===== config.mk =====
export PLATFORM = ihp-sg13g2
export DESIGN_NAME = booth_mult_ctrl
export DESIGN_NICKNAME = d
export VERILOG_FILES = /design/src/rtl/booth_mult_ctrl.sv
export SDC_FILE = /design/constraint.sdc
export NUM_CORES = 1
export LEC_CHECK = 0
export BUFFER_PORTS_ARGS = -buffer_cell sg13g2_buf_2
export CORE_MARGIN = 18
export CORE_UTILIZATION = 44
export DETAILED_ROUTE_END_ITERATION = 8
export PLACE_DENSITY = 0.84
export SYNTH_ARGS = -nofsm -noshare
export SYNTH_HDL_FRONTEND = slang
export SYNTH_SLANG_ARGS = --single-unit

===== constraint.sdc =====
create_clock -name clk -period 0.85 [get_ports clk]
set_input_delay 0.17 -clock clk [delete_from_list [all_inputs] [get_ports clk]]
set_output_delay 0.17 -clock clk [all_outputs]
set_load 0.01 [all_outputs]

===== src/rtl/booth_mult_ctrl.sv =====
// Sequencer for the 16-cycle radix-2 Booth multiplier: operand handshake, start pulse, timeout, product handshake.
// Optional ZERO_BYPASS_EN: zero operands skip the multiplier and return 0 one cycle after acceptance.
module booth_mult_ctrl #(
    parameter int DW          = 16,
    parameter int TIMEOUT_CYC = 20
) (
    input  logic            clk,
    input  logic            rst_n,
    input  logic            in_valid,
    output logic            in_ready,
    input  logic [DW-1:0]   in_mc,
    input  logic [DW-1:0]   in_mp,
    output logic            mult_start,
    output logic [DW-1:0]   mult_mc,
    output logic [DW-1:0]   mult_mp,
    input  logic            mult_ready,
    input  logic [2*DW-1:0] mult_prod,
    output logic            out_valid,
    input  logic            out_ready,
    output logic [2*DW-1:0] out_prod,
    output logic            err
);

    localparam int CW = $clog2(TIMEOUT_CYC) + 1;
    localparam logic [CW-1:0] TMAX = CW'(TIMEOUT_CYC - 1);

    typedef enum logic [2:0] {
        S_IDLE,
        S_LOAD,
        S_ARM,
        S_RUN,
        S_DONE
    } state_t;

    state_t          r_state;
    state_t          w_next;
    logic [DW-1:0]   r_mc;
    logic [DW-1:0]   r_mp;
    logic [2*DW-1:0] r_prod;
    logic            r_err;
    logic [CW-1:0]   r_tcnt;
    logic            w_zero;
    logic            w_accept;
    logic            w_tout;

`ifdef ZERO_BYPASS_EN
    // Decided on the registered pair, so the bypass result lands one cycle after accept
    assign w_zero = (r_mc == '0) || (r_mp == '0);
`else
    assign w_zero = 1'b0;
`endif

    assign w_accept = (r_state == S_IDLE) && in_valid;
    assign w_tout   = (r_tcnt >= TMAX);

    assign mult_mc  = r_mc;
    assign mult_mp  = r_mp;
    assign out_prod = r_prod;
    assign err      = r_err;

    always_ff @(posedge clk or negedge rst_n) begin
        if (!rst_n) begin
            r_state <= S_IDLE;
        end else begin
            r_state <= w_next;
        end
    end

    always_comb begin
        w_next     = r_state;
        in_ready   = 1'b0;
        mult_start = 1'b0;
        out_valid  = 1'b0;
        unique case (r_state)
            S_IDLE: begin
                in_ready = 1'b1;
                if (in_valid) w_next = S_LOAD;
            end
            S_LOAD: begin
                if (w_zero) begin
                    w_next = S_DONE;
                end else begin
                    mult_start = 1'b1;
                    w_next     = S_ARM;
                end
            end
            // Multiplier count is stale until the start edge has passed
            S_ARM: w_next = S_RUN;
            S_RUN: begin
                if (mult_ready || w_tout) w_next = S_DONE;
            end
            S_DONE: begin
                out_valid = 1'b1;
                if (out_ready) w_next = S_IDLE;
            end
            default: w_next = S_IDLE;
        endcase
    end

    always_ff @(posedge clk or negedge rst_n) begin
        if (!rst_n) begin
            r_mc   <= '0;
            r_mp   <= '0;
            r_prod <= '0;
            r_err  <= 1'b0;
            r_tcnt <= '0;
        end else begin
            if (w_accept) begin
                r_mc  <= in_mc;
                r_mp  <= in_mp;
                r_err <= 1'b0;
            end
            if (r_state == S_LOAD && w_zero) begin
                r_prod <= '0;
            end
            if (r_state == S_ARM) begin
                r_tcnt <= '0;
            end else if (r_state == S_RUN && !w_tout) begin
                r_tcnt <= r_tcnt + CW'(1);
            end
            // Ready beats timeout when both occur in the same cycle
            if (r_state == S_RUN) begin
                if (mult_ready) begin
                    r_prod <= mult_prod;
                end else if (w_tout) begin
                    r_err  <= 1'b1;
                    r_prod <= '0;
                end
            end
        end
    end

endmodule


==> summary.md <==
| Metric | Value |
|---|---|
| Post-route minimum period | `1.08 ns` |
| Clock slew at reported path FFs | `0.03 ns` |
| CTS tree | `done` |
| Overall Global Routing Usage | `0.0767` |
| Share of cells above drive strength 1 | `0.464` |
| Mapped cell area | `0.00557 mm²` |
| Worst setup SP type | `flip-flop` |
| Xor and xnor area share after synthesis | `0.00260` |
| Peak VDD IR | `15600 µV` |
| GPL Wtd Cong | `0.586` |
| Lkg Pwr | `332 nW` |
| WL final | `12.5 mm` |
| Max_cap viols | `0` |
| WL Metal2 | `6.46 mm` |
| Die width | `149 µm` |
| Critical Path RT | `1.07 ns` |
| Hold Fails Final Rpt | `0` |
| Synth-to-layout area growth | `47.9%` |
| Synth unique cells | `23` |
| Top_reg_cell synth | `dfrbpq_1` |
| WL Metal3 | `5.86 mm` |
| Top Ports | `137` |
| Post-DP HPWL | `9.71 mm` |
| Largest net degree at the start of global routing | `17` |
| Internal | `0.0112 W` |
| Synth area leader | `dfrbpq_1` |
| Core area | `0.0123 mm²` |
| Status | `finished, violations left` |
| Psw | `0.00330 W` |
| Total grt overflow | `0` |
| Initial Utilization | `0.455` |
| Number of synthesized register bits | `74` |
| PD cells | `1760 mW/mm²` |
| # diodes | `0` |
| Failing checks | `max-fanout violations, negative setup slack` |
| Largest fanout on the critical path | `7` |
| Worst reg2reg setup slack | `-0.23 ns` |
| Fin area | `0.00824 mm²` |
| DRC violations left | `0` |
| Pins over their fanout limit | `1` |
| Post-synth top area share | `0.650` |
| Vias in the first global route | `2717` |
| TritonCTS Sinks | `74` |
| Total CTS buffers | `17` |
| Critical path type | `reg2reg` |
| RSZ-0062 raised after global routing | `yes` |
| Die Y | `149 µm` |
| # rows | `29` |
| Largest family of logic cells by synthesized area | `compound AO/OA/AOI/OAI gates` |
| Nets | `513` |
| Ys Warns | `1` |
| Placed cell areas | `0.00725 mm²` |
| Pwr Total | `0.0145 W` |
| TritonRoute pass-1 iters | `4` |
| Drt via density | `5.35` |
| Tap cells | `0` |
| DP Worst Slack | `-0.157 ns` |
| Commonest non-fill, non-tap cell in the layout | `buf_2` |
| Setup WS post-layout | `-0.235 ns` |
| H-tree Lvls | `4` |
| First-pass GRT wire length | `18.6 mm` |
| Syn_nets | `303` |
| Metal4 wire len | `160 µm` |
| Sequential Power Share | `0.519` |
| Transition time of the tightest slew-check pin | `0.211 ns` |
| Top post-synthesis cells by area | `dfrbpq_1 (65%), mux2_1 (10%), a21o_1 (7.7%)` |
| Post-Synthesis Cells | `234` |
| Final Util | `0.672` |
| Clock Power Share | `0.173` |
| Setup TNS | `-10.57 ns` |
| Max Buffers Root-to-Sink | `2` |
| CP arrival | `1.30 ns` |
| Post-synthesis compound-gate area fraction | `0.104` |
| Simple-gate area share of the yosys netlist | `0.0986` |
| Fin Clk Skew | `0.00309 ns` |
| Initial antenna violation count | `0` |
| FMAX | `922 MHz` |
| Drt wl/cell | `27.3 µm` |
| Fin crit share | `1.28` |
| Port bufs | `136` |
| Worst-Skew Late Latency | `0.33 ns` |
| Total via count in the routed design | `2446` |
| Commonest cells after routing, fill and taps aside | `buf_2 (145), dfrbpq_1 (70), buf_8 (38)` |
| Register area share after synthesis | `0.650` |
| Combinational power share | `0.308` |
| Switching Share | `0.227` |
| Portion of netlist area occupied by mux cells | `0.104` |
| Final ANT Viol Nets | `0` |
| Clock root cell | `buf_4` |
| DRT iter0 DRCs | `134` |
| Slew Viols, Final | `0` |
| Final Setup Violations | `74` |
| Worst Hold Class | `in2reg` |
| Slew headroom | `0.916` |
| Die area | `0.0221 mm²` |
| Avg Cell Area, Syn | `23.8 µm²` |
| CP endpoint kind | `flip-flop` |
-- routing by layer --
metal   part of all wire  GRT usage  up-vias
Metal3              0.47      0.127       36
Metal4             0.013   0.000631        0
Metal2              0.52      0.186     1114
Metal1                 -          -     1296
Metal5                 0          0        -
-- registers in the layout, indices dropped and copies added, names as in the netlist --
| signal | cells |
|---|---|
| mult_mc | 16 |
| out_prod | 32 |
| r_tcnt | 6 |
| r_state | 3 |
| mult_mp | 16 |
| err | 1 |
-- timing repair --
action | 4_1_cts | 5_1_grt
pin swaps | 10 | 9
resized for setup | 27 | 18
setup buffers | 6 | 5
endpoints found under the setup margin | 74 | 77
hold buffers | 1 | 0
endpoints found under the hold margin | 1 | 0
-- cells by family after synthesis --
| logic type | after synthesis |
|---|---|
| multiplexers | 32 |
| XOR/XNOR | 1 |
| AND/OR/NAND/NOR | 58 |
| flip-flops | 74 |
| buffers and inverters | 19 |
| AO/OA/AOI/OAI | 50 |
-- worst max-delay path, stage by stage, from the launching register on --
cell and delay (ns):
dfrbpq_2 0.19, buf_1 0.08, nand3b_1 0.15, buf_1 0.11, nor2_2 0.09, buf_8 0.12
buf_8 0.08, and2_1 0.09, a21o_1 0.07
-- cell usage after synthesis (2+ instances only) --
cell type	count
a21o_1	34
a21oi_1	9
and2_1	32
buf_4	7
buf_8	3
dfrbpq_1	74
inv_1	9
mux2_1	32
nand2_1	3
nand2_2	2
nand3_1	4
nand3b_1	2
nor2_1	5
nor3_1	4
o21ai_1	6
-- metrics by stage --
step	std cells	hold WS (ns)
after floorplan	234	0.252
after global placement	413	0.273
after detailed placement	413	0.276
after CTS	452	0.0145
after global routing	457	0.00315
final	457	0.0273
-- final timing paths --
path / start / endpoint / depth (start not counted)
max: r_state[1] / out_prod[19] / 8
min: in_mc[9] / mult_mc[9] / 2
max reg2reg: r_state[1] / out_prod[19] / 8
min reg2reg: err / err / 2
max in group asynchronous: rst_n / out_prod[29] / 2
min in group asynchronous: rst_n / out_prod[30] / 1
-- cell type report --
class	instances	area [µm²]
fill	552	4020
sequential	74	3630
timing repair buffer	201	2300
multi-input combinational	141	1770
clock buffer	26	457
inverter	9	59.9
clock inverter	6	32.7
-- power by group through the flow --
stage	clock [W]	sequential [W]	combinational [W]
finish	0.00251	0.00752	0.00447
global route	0.00270	0.00766	0.00483
CTS	0.00254	0.00752	0.00426
detailed placement	0	0.00753	0.00383
global placement	0	0.00751	0.00370
floorplan	0	0.00778	0.00157
No activity file was read; power rests on OpenSTA's default activity.
